[src/rtl/hazard_stall_controller.sv]
// Pipeline stall sequencer for the five-stage MIPS core: load-use and ID-branch
// operand hazards, data-memory freeze, IF flush on redirect, and a stall-cycle counter.
module hazard_stall_controller #(
    parameter int REG_W = 5,
    parameter int CNT_W = 16
) (
    input  logic             Clk,
    input  logic             Rst,
    input  logic [REG_W-1:0] RsID,
    input  logic [REG_W-1:0] RtID,
    input  logic             UsesRs,
    input  logic             UsesRt,
    input  logic             IDBranch,
    input  logic             BranchTaken,
    input  logic [REG_W-1:0] EXDest,
    input  logic [REG_W-1:0] MEMDest,
    input  logic             EXRegWrite,
    input  logic             MEMRegWrite,
    input  logic [1:0]       EXMemRead,
    input  logic [1:0]       MEMMemRead,
    input  logic             MemBusy,
    output logic             PCWrite,
    output logic             IFIDWrite,
    output logic             IDStall,
    output logic             PipeEn,
    output logic             IFFlush,
    output logic [CNT_W-1:0] StallCycles
);

    typedef enum logic [1:0] {RUN, STALL, FREEZE} state_t;

    state_t state, state_n;
    logic   remain, remain_n;
    logic   ret, ret_n;       // 1: freeze was entered from STALL
    logic   in_stall;

    logic hit_ex_rs, hit_ex_rt, hit_mem_rs, hit_mem_rt;
    logic hit_ex, hit_mem, ex_load, mem_load;
    logic [1:0] need;

    assign hit_ex_rs  = UsesRs && (RsID != '0) && (RsID == EXDest)  && EXRegWrite;
    assign hit_ex_rt  = UsesRt && (RtID != '0) && (RtID == EXDest)  && EXRegWrite;
    assign hit_mem_rs = UsesRs && (RsID != '0) && (RsID == MEMDest) && MEMRegWrite;
    assign hit_mem_rt = UsesRt && (RtID != '0) && (RtID == MEMDest) && MEMRegWrite;
    assign hit_ex     = hit_ex_rs  || hit_ex_rt;
    assign hit_mem    = hit_mem_rs || hit_mem_rt;
    assign ex_load    = |EXMemRead;
    assign mem_load   = |MEMMemRead;

    always_comb begin
        need = 2'd0;
        if (IDBranch && hit_ex && ex_load)
            need = 2'd2;
        else if ((ex_load && hit_ex) || (IDBranch && hit_ex) || (IDBranch && hit_mem && mem_load))
            need = 2'd1;
    end

    // A FREEZE cycle with MemBusy low already behaves as the saved state, so a
    // busy window of N cycles costs exactly N disabled cycles.
    always_comb begin
        PCWrite   = 1'b1;
        IFIDWrite = 1'b1;
        IDStall   = 1'b0;
        PipeEn    = 1'b1;
        IFFlush   = 1'b0;
        state_n   = state;
        remain_n  = remain;
        ret_n     = ret;
        in_stall  = (state == STALL) || ((state == FREEZE) && ret);

        if (MemBusy) begin
            PCWrite   = 1'b0;
            IFIDWrite = 1'b0;
            PipeEn    = 1'b0;
            state_n   = FREEZE;
            ret_n     = in_stall;
        end else if (in_stall) begin
            PCWrite   = 1'b0;
            IFIDWrite = 1'b0;
            IDStall   = 1'b1;
            // STALL is only ever entered with remain=1, so one cycle finishes it
            state_n   = RUN;
            remain_n  = 1'b0;
        end else if (need != 2'd0) begin
            PCWrite   = 1'b0;
            IFIDWrite = 1'b0;
            IDStall   = 1'b1;
            state_n   = (need == 2'd2) ? STALL : RUN;
            remain_n  = (need == 2'd2);
        end else begin
            IFFlush   = BranchTaken;
            state_n   = RUN;
        end

        if (Rst) begin
            PCWrite   = 1'b1;
            IFIDWrite = 1'b1;
            IDStall   = 1'b0;
            PipeEn    = 1'b1;
            IFFlush   = 1'b0;
        end
    end

    always_ff @(posedge Clk) begin
        if (Rst) begin
            state       <= RUN;
            remain      <= 1'b0;
            ret         <= 1'b0;
            StallCycles <= '0;
        end else begin
            state  <= state_n;
            remain <= remain_n;
            ret    <= ret_n;
            if (IDStall && (StallCycles != {CNT_W{1'b1}}))
                StallCycles <= StallCycles + 1'b1;
        end
    end

endmodule
[config.mk]
export PLATFORM = ihp-sg13g2
export DESIGN_NAME = hazard_stall_controller
export DESIGN_NICKNAME = d
export VERILOG_FILES = /design/src/rtl/hazard_stall_controller.sv
export SDC_FILE = /design/constraint.sdc
export NUM_CORES = 1
export LEC_CHECK = 0
export ABC_AREA = 1
export BUFFER_PORTS_ARGS = -buffer_cell sg13g2_buf_1
export CELL_PAD_IN_SITES_DETAIL_PLACEMENT = 1
export CELL_PAD_IN_SITES_GLOBAL_PLACEMENT = 2
export CORE_AREA = 18 18 112 115
export CTS_CLUSTER_DIAMETER = 40
export DETAILED_ROUTE_END_ITERATION = 6
export DIE_AREA = 0 0 130 133
export PLACE_DENSITY = 0.77
export SETUP_SLACK_MARGIN = 0.15
export SLEW_MARGIN = 40
export SYNTH_ARGS = -nofsm -noshare
export SYNTH_HDL_FRONTEND = slang
export SYNTH_SLANG_ARGS = --single-unit
[constraint.sdc]
create_clock -name Clk -period 2.01 [get_ports Clk]
set_clock_uncertainty 0.1 [all_clocks]
set_input_delay 0 -clock Clk [delete_from_list [all_inputs] [get_ports Clk]]
set_output_delay 0 -clock Clk [all_outputs]
set_load 0.005 [all_outputs]
[ihp-sg13g2_excerpts/config.mk]
# Excerpt of ihp-sg13g2/config.mk
# A value set with ?= is a default, which the design's own settings replace.
export DONT_USE_CELLS += \
sg13g2_lgcp_1 \
sg13g2_sighold \
sg13g2_slgcp_1 \
sg13g2_dfrbp_2
export CORE_MARGIN ?= 17.5
export PLACE_DENSITY ?= 0.65
export MIN_ROUTING_LAYER    ?= Metal2
export MAX_ROUTING_LAYER    ?= Metal5
[ihp-sg13g2_excerpts/tech.lef]
# Excerpt of ihp-sg13g2/lef/sg13g2_tech.lef
LAYER Metal2
  TYPE ROUTING ;
  DIRECTION VERTICAL ;
  PITCH 0.48 ;
  WIDTH 0.20 ;
END Metal2
LAYER Metal3
  TYPE ROUTING ;
  DIRECTION HORIZONTAL ;
  PITCH 0.42 ;
  WIDTH 0.20 ;
END Metal3
LAYER Metal4
  TYPE ROUTING ;
  DIRECTION VERTICAL ;
  PITCH 0.48 ;
  WIDTH 0.20 ;
END Metal4
LAYER Metal5
  TYPE ROUTING ;
  DIRECTION HORIZONTAL ;
  PITCH 0.42 ;
  WIDTH 0.20 ;
END Metal5
# Excerpt of ihp-sg13g2/lef/sg13g2_stdcell.lef
SITE CoreSite
  CLASS CORE ;
  SIZE 0.48 BY 3.78 ;
END CoreSite
[ihp-sg13g2_excerpts/setRC.tcl]
# Excerpt of ihp-sg13g2/setRC.tcl
# kohm/um and pF/um, for estimates until the routed wires are extracted.
set_layer_rc -layer Metal2 -resistance 2.53519E-03 -capacitance 1.69121E-04
set_layer_rc -layer Metal3 -resistance 1.54329E-03 -capacitance 1.82832E-04
set_layer_rc -layer Metal4 -resistance 6.31424E-04 -capacitance 1.66454E-04
set_layer_rc -layer Metal5 -resistance 6.84051E-04 -capacitance 8.57431E-05
set_wire_rc -signal -resistance 2.07259E-03 -capacitance 1.73072E-04
set_wire_rc -clock -resistance 2.48603E-03 -capacitance 1.44812E-04
[ihp-sg13g2_excerpts/cells.lib]
/* An excerpt, not the whole library; the values are those that the flow read. Cells: for some kinds
   of gate, the type with the most instances after synthesis of run 1. Some cells of the worst setup
   path after synthesis of run 1 are included. Delay tables are given for some arcs of that path,
   cut to the rows and columns near its slews and loads. Other cells, attributes and tables are
   omitted. */
/* ihp-sg13g2/lib/sg13g2_stdcell_typ_1p20V_25C.lib */
library (sg13g2_stdcell_typ_1p20V_25C) {
  delay_model : table_lookup;
  capacitive_load_unit (1,pf);
  leakage_power_unit : "1pW";
  time_unit : "1ns";
  voltage_unit : "1V";
  nom_temperature : 25;
  nom_voltage : 1.2;
  operating_conditions (sg13g2_stdcell_typ_1p20V_25C) {
    process : 1;
    temperature : 25;
    voltage : 1.2;
  }
  lu_table_template (TIMING_DELAY_7x7ds1) {
    variable_1 : input_net_transition;
    variable_2 : total_output_net_capacitance;
  }
  cell (sg13g2_and2_1) {
    area : 9.072;
    pin (X) {
      direction : "output";
      function : "(A*B)";
      timing () {
        related_pin : "A";
        timing_sense : positive_unate;
        timing_type : combinational;
        cell_rise (TIMING_DELAY_7x7ds1) {
          index_1 ("0.0186, 0.0966");
          index_2 ("0.001, 0.0234");
          values ( \
            "0.0662975, 0.135082", \
            "0.0984872, 0.168245" \
          );
        }
      }
    }
    pin (A) {
      direction : "input";
      capacitance : 0.00254256;
      rise_capacitance : 0.00254437;
      fall_capacitance : 0.00254074;
    }
    pin (B) {
      direction : "input";
      capacitance : 0.00253612;
      rise_capacitance : 0.0025895;
      fall_capacitance : 0.00248274;
    }
  }
  cell (sg13g2_buf_16) {
    area : 45.36;
    pin (X) {
      direction : "output";
      function : "A";
      timing () {
        related_pin : "A";
        timing_sense : positive_unate;
        timing_type : combinational;
        cell_fall (TIMING_DELAY_7x7ds1) {
          index_1 ("0.0186, 0.0966");
          index_2 ("0.001, 0.3744, 0.624");
          values ( \
            "0.0631229, 0.12956, 0.165312", \
            "0.100157, 0.167888, 0.203552" \
          );
        }
      }
    }
    pin (A) {
      direction : "input";
      capacitance : 0.0170499;
      rise_capacitance : 0.0173358;
      fall_capacitance : 0.016764;
    }
  }
  cell (sg13g2_dfrbpq_1) {
    area : 48.9888;
    pin (Q) {
      direction : "output";
      function : "IQ";
      timing () {
        related_pin : "CLK";
        timing_sense : non_unate;
        timing_type : rising_edge;
        cell_rise (TIMING_DELAY_7x7ds1) {
          index_1 ("0.0186, 0.0966");
          index_2 ("0.001, 0.0234");
          values ( \
            "0.156312, 0.221556", \
            "0.193883, 0.259702" \
          );
        }
      }
    }
    pin (CLK) {
      direction : "input";
      capacitance : 0.00276968;
      rise_capacitance : 0.00296935;
      fall_capacitance : 0.00253673;
    }
    pin (D) {
      direction : "input";
      capacitance : 0.00141962;
      rise_capacitance : 0.00140953;
      fall_capacitance : 0.00142972;
    }
    pin (RESET_B) {
      direction : "input";
      capacitance : 0.00508666;
      rise_capacitance : 0.00509659;
      fall_capacitance : 0.00507838;
    }
    ff (IQ,IQN) {
      clear : "RESET_B'";
      clocked_on : "CLK";
      next_state : "D";
    }
  }
  cell (sg13g2_inv_1) {
    area : 5.4432;
    cell_leakage_power : 63.0032;
    pin (Y) {
      direction : "output";
      function : "!(A)";
    }
    pin (A) {
      direction : "input";
      capacitance : 0.00286745;
      rise_capacitance : 0.0029192;
      fall_capacitance : 0.00281571;
    }
  }
  cell (sg13g2_nand2_1) {
    area : 7.2576;
    cell_leakage_power : 81.2456;
    pin (Y) {
      direction : "output";
      function : "!(A*B)";
    }
    pin (A) {
      direction : "input";
      capacitance : 0.00288593;
      rise_capacitance : 0.00292764;
      fall_capacitance : 0.00284422;
    }
    pin (B) {
      direction : "input";
      capacitance : 0.00297812;
      rise_capacitance : 0.00309603;
      fall_capacitance : 0.0028602;
    }
  }
  cell (sg13g2_nand3_1) {
    area : 9.072;
    pin (Y) {
      direction : "output";
      function : "!(A*B*C)";
      timing () {
        related_pin : "A";
        timing_sense : negative_unate;
        timing_type : combinational;
        cell_fall (TIMING_DELAY_7x7ds1) {
          index_1 ("0.0186, 0.0966, 0.174");
          index_2 ("0.001, 0.0234, 0.039");
          values ( \
            "0.0439296, 0.180243, 0.273306", \
            "0.0694206, 0.217081, 0.310674", \
            "0.0856332, 0.252329, 0.347774" \
          );
        }
      }
    }
    pin (A) {
      direction : "input";
      capacitance : 0.00287977;
      rise_capacitance : 0.00291574;
      fall_capacitance : 0.0028438;
    }
    pin (B) {
      direction : "input";
      capacitance : 0.00300949;
      rise_capacitance : 0.00311491;
      fall_capacitance : 0.00290407;
    }
    pin (C) {
      direction : "input";
      capacitance : 0.00297917;
      rise_capacitance : 0.00310025;
      fall_capacitance : 0.00285809;
    }
  }
  cell (sg13g2_nor2_1) {
    area : 7.2576;
    cell_leakage_power : 82.9235;
    pin (Y) {
      direction : "output";
      function : "!(A+B)";
    }
    pin (A) {
      direction : "input";
      capacitance : 0.00304068;
      rise_capacitance : 0.00301218;
      fall_capacitance : 0.00306918;
    }
    pin (B) {
      direction : "input";
      capacitance : 0.00291906;
      rise_capacitance : 0.00299277;
      fall_capacitance : 0.00284534;
    }
  }
  cell (sg13g2_nor3_2) {
    area : 16.3296;
    pin (Y) {
      direction : "output";
      function : "!(A+B+C)";
      timing () {
        related_pin : "C";
        timing_sense : negative_unate;
        timing_type : combinational;
        cell_rise (TIMING_DELAY_7x7ds1) {
          index_1 ("0.0186, 0.0966, 0.174");
          index_2 ("0.001, 0.0468, 0.078");
          values ( \
            "0.0462979, 0.253526, 0.390759", \
            "0.0695274, 0.282839, 0.420789", \
            "0.0837911, 0.313448, 0.451341" \
          );
        }
      }
    }
    pin (A) {
      direction : "input";
      capacitance : 0.00575969;
      rise_capacitance : 0.00569391;
      fall_capacitance : 0.00582547;
    }
    pin (B) {
      direction : "input";
      capacitance : 0.0057518;
      rise_capacitance : 0.00575015;
      fall_capacitance : 0.00575344;
    }
    pin (C) {
      direction : "input";
      capacitance : 0.00557185;
      rise_capacitance : 0.00574315;
      fall_capacitance : 0.00540054;
    }
  }
}
Yosys cells after proc, flatten, opt, wreduce, memory -nomap -nowiden
Cells that the tools add are included.
Widths: inputs -> output; s select.
{"block": "op_classes", "bitwise": 1, "n_addsub": 1, "n_eq_ne": 8, "reduce_logical": 28, "n_mux": 20}
{"cell": "$eq 5x5->1", "n": 4}
{"cell": "$mux 1", "n": 18}
{"cell": "$logic_and 1x1->1", "n": 17}
{"cell": "$add 16x1->16 const B", "n": 1}
{"cell": "$ne 16x16->1 const B", "n": 1}
{"cell": "$reduce_bool 5->1", "n": 2}
{"cell": "$logic_or 1x1->1", "n": 5}
{"cell": "$eq 2x2->1 const B", "n": 2}
{"cell": "$mux 2", "n": 2}
{"cell": "$reduce_or 2->1", "n": 2}
{"cell": "$reduce_or 4->1", "n": 1}
{"cell": "$eq 2x1->1 const B", "n": 1}
{"cell": "$reduce_bool 2->1", "n": 1}
{"cell": "$not 1->1", "n": 1}
{"block": "word_totals", "register_bits": 19, "output_inout_bits": 21, "word_cells": 62}

Depth between registers and ports, before layout
Gate-level depths: netlist of run 1.
{"block": "logic_depth", "depth_word": 16, "depth_mapped": 13, "ltp_nobuf": 13}

Worst setup path after synthesis of run 1
OpenSTA, ideal clock, no wires.
{"block": "synth_path", "path_kind": "register to register", "from": "reg StallCycles[0]", "to": "reg StallCycles[5]", "slack_ns": 0.429, "n_path_buf": 2, "stages_incl_launch_ff": 12, "synth_period_minus_slack_ns": 1.581, "t_arrival_ns": 1.365, "required_ns": 1.794, "cell_sequence": "dfrbpq_1 > nand2_2 > nor3_2 > nand4_1 > nor3_2 > nand3_1 > nor3_2 > nand3_1 > buf_4 > buf_16 > a21oi_2 > and2_1"}
{"block": "synth_via", "elab_chain_cells": 2}
{"item": "start, declared", "line": "27", "text": "output logic [CNT_W-1:0] StallCycles"}
{"item": "start signal, assigned", "line": "115", "text": "StallCycles <= StallCycles + 1'b1;"}
{"item": "parallel branches: the longest is 2 deep, another holds $add 16x1->16"}
Several ways; the timed one is not identified.
A chain may end at the register's enable or synchronous reset.

Final worst setup path of run 1
{"block": "layout_path", "from": "reg StallCycles[0]", "to": "reg StallCycles[0]"}
Same word-level chain as after synthesis.

The excerpt's cells in the synthesized netlist of run 1
{"lib_cell": "nand2_1", "n": 34, "area_um2": 246.8}
{"lib_cell": "nor2_1", "n": 29, "area_um2": 210.5}
{"lib_cell": "inv_1", "n": 21, "area_um2": 114.3}
{"lib_cell": "nand3_1", "n": 20, "area_um2": 181.4}
{"lib_cell": "dfrbpq_1", "n": 19, "area_um2": 930.8}
{"lib_cell": "nor3_2", "n": 3, "area_um2": 49.0}
{"lib_cell": "buf_16", "n": 1, "area_um2": 45.4}
{"lib_cell": "and2_1", "n": 1, "area_um2": 9.1}
{"lib_cell": "types not in the excerpt (16)", "n": 65, "area_um2": 756.6}
{"lib_cell": "all cells", "n": 193, "area_um2": 2543.8}

Worst setup path after synthesis of run 1, arc by arc
OpenSTA, ideal clock, no wires.
{"block": "synth_launch", "path_kind": "register to register", "launch_clk_at_ns": 0.0000}
{"lib_cell": "dfrbpq_1", "arc": "CLK -> Q", "edges": "rise -> rise", "in_slew_ns": 0.0000, "output_load_pF": 0.0225, "cell_delay_ns": 0.2098}
{"lib_cell": "nand2_2", "arc": "A -> Y", "edges": "rise -> fall", "in_slew_ns": 0.0996, "output_load_pF": 0.0133, "cell_delay_ns": 0.0820}
{"lib_cell": "nor3_2", "arc": "C -> Y", "edges": "fall -> rise", "in_slew_ns": 0.0642, "output_load_pF": 0.0118, "cell_delay_ns": 0.1098}
{"lib_cell": "nand4_1", "arc": "A -> Y", "edges": "rise -> fall", "in_slew_ns": 0.1152, "output_load_pF": 0.0111, "cell_delay_ns": 0.1729}
{"lib_cell": "nor3_2", "arc": "C -> Y", "edges": "fall -> rise", "in_slew_ns": 0.1650, "output_load_pF": 0.0081, "cell_delay_ns": 0.1175}
{"lib_cell": "nand3_1", "arc": "A -> Y", "edges": "rise -> fall", "in_slew_ns": 0.1077, "output_load_pF": 0.0133, "cell_delay_ns": 0.1544}
{"lib_cell": "nor3_2", "arc": "C -> Y", "edges": "fall -> rise", "in_slew_ns": 0.1410, "output_load_pF": 0.0089, "cell_delay_ns": 0.1163}
{"lib_cell": "nand3_1", "arc": "A -> Y", "edges": "rise -> fall", "in_slew_ns": 0.1089, "output_load_pF": 0.0036, "cell_delay_ns": 0.0891}
{"lib_cell": "buf_4", "arc": "A -> X", "edges": "fall -> fall", "in_slew_ns": 0.0692, "output_load_pF": 0.0336, "cell_delay_ns": 0.1096}
{"lib_cell": "buf_16", "arc": "A -> X", "edges": "fall -> fall", "in_slew_ns": 0.0415, "output_load_pF": 0.0319, "cell_delay_ns": 0.0795}
{"lib_cell": "a21oi_2", "arc": "A1 -> Y", "edges": "fall -> rise", "in_slew_ns": 0.0227, "output_load_pF": 0.0025, "cell_delay_ns": 0.0486}
{"lib_cell": "and2_1", "arc": "A -> X", "edges": "rise -> rise", "in_slew_ns": 0.0391, "output_load_pF": 0.0014, "cell_delay_ns": 0.0760}
{"block": "synth_path_end", "t_arrival_ns": 1.3654, "required_ns": 1.7940, "slack_ns": 0.4286}

==> results_dict.tcl, run 1 <==
set metrics [dict create \
    max_stage_delay_ps 210 \
    area_delta_synth_final_pct 29.1 \
    synth_largest_area_cell "dfrbpq_1" \
    first_pass_iters 4 \
    power.switching_uw 128 \
    power.density_nw_per_um2 234 \
    cts_buffer_depth 2 \
    cp.arrival_ps 1780 \
    cts_tree "done" \
    htreeDepth 2 \
    die_w_um 130 \
    first_global_vias 1490 \
    drv_fanout 0 \
    grt_max_degree 9 \
    clk_pin_slew_ps 40 \
    slew_viol_final 0 \
    cts_sinks 19 \
    antenna_found_initial 0 \
    status "completed" \
    path_cells "nand2_2 > nor3_2 > nand4_1 > nor3_2 > nand3_1 > nor3_2 > nand3_1 > buf_4 > nand2_2 > inv_4 > nor2_1 > nor2_2" \
    dieHeight_um 133 \
    grt_pass1_wl_um 9220 \
    switching_share_pct 16.7 \
    hold_class "in -> out" \
    slowest_stage "dfrbpq_2" \
    maxCapViolCount 0 \
    numCtsBuffers 5 \
    synth.most_common_cell "nand2_1" \
    ys_ff_latch 19 \
    synth-simple-area-share_pct 34.1 \
    cp_common_cell "nor3_2" \
    power.internal_uw 641 \
    overflow 0 \
    rsz0062_at_grt "true" \
    cts_root_buf "buf_4" \
    setup_tns_ps 0 \
    fin_crit_ps 1810 \
    wl_per_cell_um 19.9 \
    wl_metal3_um 2330 \
    drt-metal2-wl_um 3400 \
    synth_area_leaders "dfrbpq_1 37%, nand2_1 9.7%, xor2_1 9.1%, nor2_1 8.3%, nand3_1 7.1%" \
    critical_path.max_fanout 6 \
    hold_violations 0 \
    netlist_instances 193 \
    crit_path_start_kind "register" \
    final_core_util_pct 37.1 \
    clock_latency_ps 180 \
    dp_hpwl_um 4800 \
    finalSetupViolations 0 \
    synth_xor_area_share_pct 14.3 \
    num_rows 25 \
    clkPwrFrac_pct 23.3 \
    dieArea_um2 17300 \
    synthFlopType "dfrbpq_1" \
    dr_wl_metal4_um 16 \
    core_area_um2 8850 \
    crit_buf_inv 2 \
    ys_seq_area_share_pct 36.6 \
    finalNetCount 322 \
    required_ps 1980 \
    antenna_cells 0 \
    ant_nets 0 \
    vias 1362 \
    route.detailed.drc 0 \
    ir_drop_mv 2.12 \
    end_kind "register" \
    io_buffers 53 \
    power.leakage_nw 327 \
    path_class "reg -> reg" \
    initial_core_util_pct 28.8 \
    drtIter0Drc 57 \
    tightest_slew_ps 207 \
    syn_area_per_cell_um2 13.2 \
    cpLargestDelayFamily "simple AND/OR/NAND/NOR gates" \
    synth_compound_area_share_pct 5.56 \
    drive_above_1_share_pct 9.38 \
    synth_mux_area_share_pct 0 \
    synth_common_cells "34 x nand2_1, 29 x nor2_1, 21 x inv_1, 20 x nand3_1, 19 x dfrbpq_1" \
    synth_top_area_share_pct 36.6 \
    gp_congestion 0.520 \
    syn-cell-area_um2 2540 \
    relSlewSlack_pct 91.8 \
    groute.usage.overall_pct 4.70 \
    finalWirelength_um 5740 \
    synth_cell_types 24 \
    routed_via_density 4.73 \
    pwr-share-comb_pct 10.0 \
    timing.final.crit_share_pct 90.2 \
    tap_cells 0 \
    synth_comb_area_leader "simple AND/OR/NAND/NOR gates" \
    pin_count 54 \
    pwr-share-seq_pct 66.7 \
    max_freq_mhz 552 \
    yosysWarnings 1 \
]
-- what timing repair did --
item	in CTS	in global routing
endpoints found under the hold margin	4	0
setup buffers	3	10
resized for setup	0	14
pin swaps	2	6
hold buffers	4	0
setup endpoints to repair	13	15
-- registers in the layout, summed over array words and instances, names as in the netlist --
signal / count
ret: 1
state: 2
StallCycles: 16
-- final cells by class --
cell class	instances	area, um2
Fill cell	706	5560
Multi-Input combinational cell	145	1400
Sequential cell	19	936
Timing Repair Buffer	76	599
Tie cell	19	138
Inverter	23	132
Clock buffer	5	72.6
Clock inverter	1	5.44
-- path summary, 6_finish.rpt --
kind	from	endpoint	slack, ps	cells past startpoint
max	StallCycles[0]$_SDFFE_PP0P_	StallCycles[0]$_SDFFE_PP0P_	200	12
min	BranchTaken	IFFlush	100	4
min reg2reg	ret$_SDFFE_PP0P_	ret$_SDFFE_PP0P_	190	2
max reg2reg	StallCycles[0]$_SDFFE_PP0P_	StallCycles[0]$_SDFFE_PP0P_	200	12
-- cell usage in the layout, fill, tap and decap left out --
cell and n:
a21oi_1 13, a21oi_2 1, and2_1 1, buf_1 69, buf_2 2, buf_4 6, dfrbpq_1 16, dfrbpq_2 3
dlygate4sd3_1 4, inv_1 22, inv_2 1, inv_4 1, nand2_1 30, nand2_2 6, nand2b_1 3, nand3_1 20
nand4_1 1, nor2_1 26, nor2_2 3, nor2b_1 3, nor2b_2 1, nor3_1 7, nor3_2 3, nor4_1 1
o21ai_1 1, tiehi 19, xnor2_1 9, xor2_1 16
-- metal layers --
metal | up-vias | global-route usage, % | share of wire (%)
Metal5 | - | 0 | 0
Metal2 | 565 | 12.6 | 59
Metal1 | 791 | - | -
Metal4 | 0 | 0 | 0.28
Metal3 | 6 | 7.02 | 41
-- power groups by stage --
stage	Clock, mW	Combinational, mW	Sequential [mW]
after floorplan	0	0.0403	0.519
after global placement	0	0.0726	0.519
after detailed placement	0	0.0729	0.519
after CTS	0.191	0.0767	0.513
after global routing	0.205	0.0876	0.513
final	0.179	0.0770	0.513
-- worst register-to-register path, stage by stage (launching register included) --
cell and delay (ps):
dfrbpq_2 210, nand2_2 60, nor3_2 140, nand4_1 180, nor3_2 170, nand3_1 190
nor3_2 140, nand3_1 140, buf_4 120, nand2_2 90, inv_4 50, nor2_1 80
nor2_2 50
-- kinds of logic (layout without fill, tap and decap cells) --
kind of cell	after synthesis	count (layout)
AO/OA/AOI/OAI	15	15
XOR/XNOR	25	25
buffers and inverters	28	105
flip-flops	19	19
other	1	19
AND/OR/NAND/NOR	105	105
-- stage by stage --
step                      instances  hold WS [ps]  cell area, um2  setup WS (ps)  total power [mW]
final                           288          97.3            3280            198             0.769
after global routing            288           110            3280           54.6             0.805
after CTS                       278          98.9            3170            153             0.780
after detailed placement        265          84.6            3000           2.37             0.592
after global placement          265          76.0            3000            113             0.592
after floorplan                 211         -52.0            2670            429             0.559
No activity file was read; power rests on OpenSTA's default activity.
==> run 2: changes to the inputs <==
- ABC_CLOCK_PERIOD_IN_PS: unset -> 1500
- CORE_AREA: 18 18 112 115 -> 18 18 117 120
- DIE_AREA: 0 0 130 133 -> 0 0 135 138
- PLACE_DENSITY: 0.77 -> 0.73
- clock period: 2.01 -> 1.5 ns (I/O delays scaled with it)
==> results_dict.tcl, run 2 (synthesized netlist as in run 1, its figures left out) <==
set metrics [dict create \
    overflow 0 \
    top_register "StallCycles" \
    pin_count 54 \
    first_global_vias 1570 \
    fin_crit_ps 1570 \
    cts_root_buf "buf_4" \
    path_cells "nand2_2 > nor3_2 > nand4_1 > nor3_2 > nand3_1 > nor3_2 > nand3_1 > buf_4 > buf_1 > nand2_2 > nand2b_1 > and2_1" \
    clock_latency_ps 190 \
    wl_per_cell_um 21.0 \
    htreeDepth 2 \
    initial_core_util_pct 26.3 \
    end_kind "register" \
    largestRegisters "StallCycles: 16 flops, state: 2 flops, ret: 1 flops" \
    wl_metal3_um 2280 \
    cp.arrival_ps 1540 \
    path_class "reg -> reg" \
    route.detailed.drc 0 \
    relSlewSlack_pct 92.0 \
    cts_buffer_depth 2 \
    worst-path-stages 12 \
    fin_ws_ps -65.3 \
    cts_tree "done" \
    hold_class "in -> reg" \
    drt-metal2-wl_um 4050 \
    grt_pass1_wl_um 9640 \
    drv_fanout 0 \
    dieHeight_um 138 \
    area_delta_synth_final_pct 36.6 \
    io_buffers 53 \
    crit_buf_inv 2 \
    dr_wl_metal4_um 83 \
    core_area_um2 9670 \
    dieArea_um2 18600 \
    status "finished with violations" \
    power.leakage_nw 366 \
    die_w_um 135 \
    power.density_nw_per_um2 304 \
    maxCapViolCount 0 \
    tightest_slew_ps 200 \
    first_pass_iters 4 \
    cts_sinks 19 \
    tap_cells 0 \
    drive_above_1_share_pct 14.1 \
    hold_violations 0 \
    groute.usage.overall_pct 4.67 \
    ant_nets 0 \
    antenna_cells 0 \
    placed_cells 282 \
    numCtsBuffers 5 \
    final_core_util_pct 35.9 \
    hold_path_depth 4 \
    required_ps 1480 \
    place_worst_setup_slack_ps -17.3 \
    cpLargestDelayFamily "simple AND/OR/NAND/NOR gates" \
    clk_pin_slew_ps 40 \
    slew_viol_final 0 \
    finalWirelength_um 6410 \
    fin_cells 305 \
    largest_reg_flops 16 \
    max_freq_mhz 639 \
    timing.final.crit_share_pct 104 \
    r2r_cells 12 \
    cp_common_cell "nor3_2" \
    finalSetupViolations 14 \
    dp_hpwl_um 5280 \
    violations "negative setup slack" \
    fill_cells 769 \
    max_stage_delay_ps 190 \
    num_rows 26 \
    vias 1429 \
    crit_path_start_kind "register" \
    mostFrequentLayoutCells "85 x buf_1, 27 x nor2_1, 25 x nand2_1" \
    critical_path.max_fanout 7 \
    mostFrequentLayoutCell "buf_1" \
    gp_congestion 0.537 \
    ir_drop_mv 2.95 \
    grt_max_degree 9 \
    slowest_stage "dfrbpq_2" \
    drtIter0Drc 56 \
    antenna_found_initial 0 \
    finalNetCount 337 \
    rsz0062_at_grt "true" \
    routed_via_density 4.69 \
]
## run 2: worst reg2reg max path, stage by stage, from the launching register on
cell,delay (ps)
dfrbpq_2,190
nand2_2,60
nor3_2,80
nand4_1,160
nor3_2,110
nand3_1,140
nor3_2,100
nand3_1,110
buf_4,120
buf_1,80
nand2_2,40
nand2b_1,70
and2_1,80
## run 2: routing by layer
| layer | share of wire [%] | GRT usage (%) | vias up |
|---|---|---|---|
| Metal2 | 63 | 12.8 | 588 |
| Metal3 | 36 | 6.52 | 15 |
| Metal4 | 1.3 | 0 | 0 |
| Metal1 | - | - | 826 |
| Metal5 | 0 | 0 | - |
## run 2: path summary, 6_finish.rpt
check | startpoint | endpoint | slack, ps
max reg2reg | StallCycles[1]$_SDFFE_PP0P_ | StallCycles[5]$_SDFFE_PP0P_ | -70
min | Rst | ret$_SDFFE_PP0P_ | 7
min reg2reg | ret$_SDFFE_PP0P_ | ret$_SDFFE_PP0P_ | 190
max | StallCycles[1]$_SDFFE_PP0P_ | StallCycles[5]$_SDFFE_PP0P_ | -70
## run 2: final cells by class
class                           instances  area [um2]  share of cell area (%)
Clock buffer                            7        87.1                    2.51
Clock inverter                          1        5.44                   0.157
Inverter                               23         134                    3.86
Multi-Input combinational cell        145        1450                    41.7
Sequential cell                        19         938                    27.0
Tie cell                               19         138                    3.97
Timing Repair Buffer                   91         722                    20.8
## run 2: report_power, final
| group | internal, mW | switching (mW) |
|---|---|---|
| Combinational | 0.0467 | 0.0581 |
| Clock | 0.140 | 0.124 |
| Sequential | 0.687 | 0.000838 |
| Total | 0.873 | 0.183 |
## run 2: what timing repair did
action,4_1_cts,5_1_grt
pin swaps,0,1
hold buffers,3,0
setup buffers,5,7
gates resized for setup,7,15
hold endpoints to repair,3,0
endpoints found under the setup margin,16,17
## run 2: through the flow
step,power (mW),instance area (um2),setup TNS (ps),hold WS [ps]
finish,1.06,3470,-451,7.09
global route,1.10,3470,-2530,17.4
CTS,1.07,3370,-41.1,4.28
detailed placement,0.797,3170,-31.6,72.7
global placement,0.795,3170,0,70.3
floorplan,0.750,2700,-346,-52.0
==> run 3: changes to the inputs <==
- CORE_AREA: 18 18 117 120 -> 18 18 128 109
- DIE_AREA: 0 0 135 138 -> 0 0 146 127
- PLACE_DENSITY: 0.73 -> 0.74
==> results_dict.tcl, run 3 (synthesized netlist as in run 1, its figures left out) <==
set metrics [dict create \
    status "finished with violations" \
    violations "negative setup slack" \
    setup_tns_ps -677 \
    drive_above_1_share_pct 8.97 \
    top_register "StallCycles" \
    gp_congestion 0.472 \
    ant_nets 0 \
    area_delta_synth_final_pct 33.8 \
    critical_path.max_fanout 6 \
    power.density_nw_per_um2 306 \
    clk_pin_slew_ps 40 \
    clock_latency_ps 180 \
    design_area_um2 3400 \
    hold_class "in -> out" \
    worst_hold_slack_ps 93.7 \
    drtIter0Drc 16 \
    htreeDepth 2 \
    fill_cells 761 \
    ir_drop_mv 5.40 \
    hold_path_depth 4 \
    cts_tree "done" \
    groute.usage.overall_pct 4.75 \
    mostFrequentLayoutCell "buf_1" \
    route.detailed.drc 0 \
    end_kind "register" \
    grt_pass1_wl_um 9770 \
    largestRegisters "StallCycles: 16 flops, state: 2 flops, ret: 1 flops" \
    pin_count 54 \
    crit_path_start_kind "register" \
    timing.final.crit_share_pct 104 \
    cts_buffer_depth 2 \
    mostFrequentLayoutCells "81 x buf_1, 30 x nand2_1, 28 x nor2_1" \
    tap_cells 0 \
    cts_sinks 19 \
    fin_ws_ps -65.1 \
    die_w_um 146 \
    tightest_slew_ps 160 \
    finalWirelength_um 6140 \
    first_pass_iters 4 \
    numCtsBuffers 5 \
    largest_reg_flops 16 \
    required_ps 1460 \
    first_global_vias 1591 \
    initial_core_util_pct 26.7 \
    antenna_cells 0 \
    finalSetupViolations 13 \
    dieHeight_um 127 \
    place_area_um2 3120 \
    slew_viol_final 0 \
    r2r_cells 12 \
    fin_crit_ps 1570 \
    rsz0062_at_grt "true" \
    drv_fanout 0 \
    max_freq_mhz 639 \
    path_class "reg -> reg" \
    core_area_um2 9510 \
    io_buffers 53 \
    worst-r2r-setup-slack_ps -70 \
    grt_max_degree 9 \
    maxCapViolCount 0 \
    cp.arrival_ps 1530 \
    hold_violations 0 \
    overflow 0 \
    num_rows 23 \
    antenna_found_initial 0 \
    routed_via_density 4.62 \
    dp_hpwl_um 5180 \
    dieArea_um2 18500 \
    power.leakage_nw 357 \
    cts_root_buf "buf_4" \
    vias 1392 \
    wl_per_cell_um 20.4 \
    relSlewSlack_pct 93.6 \
    finalNetCount 334 \
]
-- run 3: routing by layer --
layer	share of wire (%)	wire, um	global-route usage, %	up-vias
Metal2	58	3590	12.4	573
Metal1	-	-	-	817
Metal5	0	0	0	-
Metal3	41	2540	7.33	2
Metal4	0.23	14	0	0
-- run 3: cell type report --
type,instances,area [um2],area share (%)
tie,19,138,4.05
inverter,23,129,3.78
clock buffer,6,79.8,2.35
multi-input combinational,145,1410,41.3
clock inverter,1,5.44,0.160
sequential,19,934,27.5
timing repair buffer,88,711,20.9
-- run 3: worst paths after layout --
check                                                     to                         from
worst max-delay path            StallCycles[12]$_SDFFE_PP0P_  StallCycles[1]$_SDFFE_PP0P_
worst min-delay path                                 IFFlush                  BranchTaken
worst max register to register  StallCycles[12]$_SDFFE_PP0P_  StallCycles[1]$_SDFFE_PP0P_
worst min register to register              ret$_SDFFE_PP0P_             ret$_SDFFE_PP0P_
-- run 3: power breakdown --
part / switching [mW] / internal [mW]
clock: 0.116 / 0.132
sequential: 0.000772 / 0.687
combinational: 0.0568 / 0.0482
-- run 3: worst max-delay path, cell delays in order (launching register included) --
cell and delay [ps]:
dfrbpq_2 190, nand2_2 60, nor3_2 90, nand4_1 160, nor3_2 130, nand3_1 120, nor3_2 100, nand3_1 120
buf_2 130, buf_1 70, buf_1 60, nand3_1 30, a21oi_1 60
-- run 3: per-stage QoR --
stage | power, mW | util (%) | setup WS (ps) | std cells
after floorplan | 0.750 | - | -48.0 | 211
after global placement | 0.794 | 32.8 | 12.2 | 276
after detailed placement | 0.797 | 32.8 | -48.9 | 276
after CTS | 1.05 | 35.5 | 9.37 | 298
after global routing | 1.09 | 35.8 | -227 | 301
final | 1.04 | 35.8 | -65.1 | 301
-- run 3: timing repair --
action / CTS / global route
cloned: 0 / 0
pin swaps: 0 / 2
endpoints found under the hold margin: 3 / 0
endpoints found under the setup margin: 16 / 17
setup buffers: 11 / 3
resized for setup: 6 / 2
hold buffers: 4 / 0
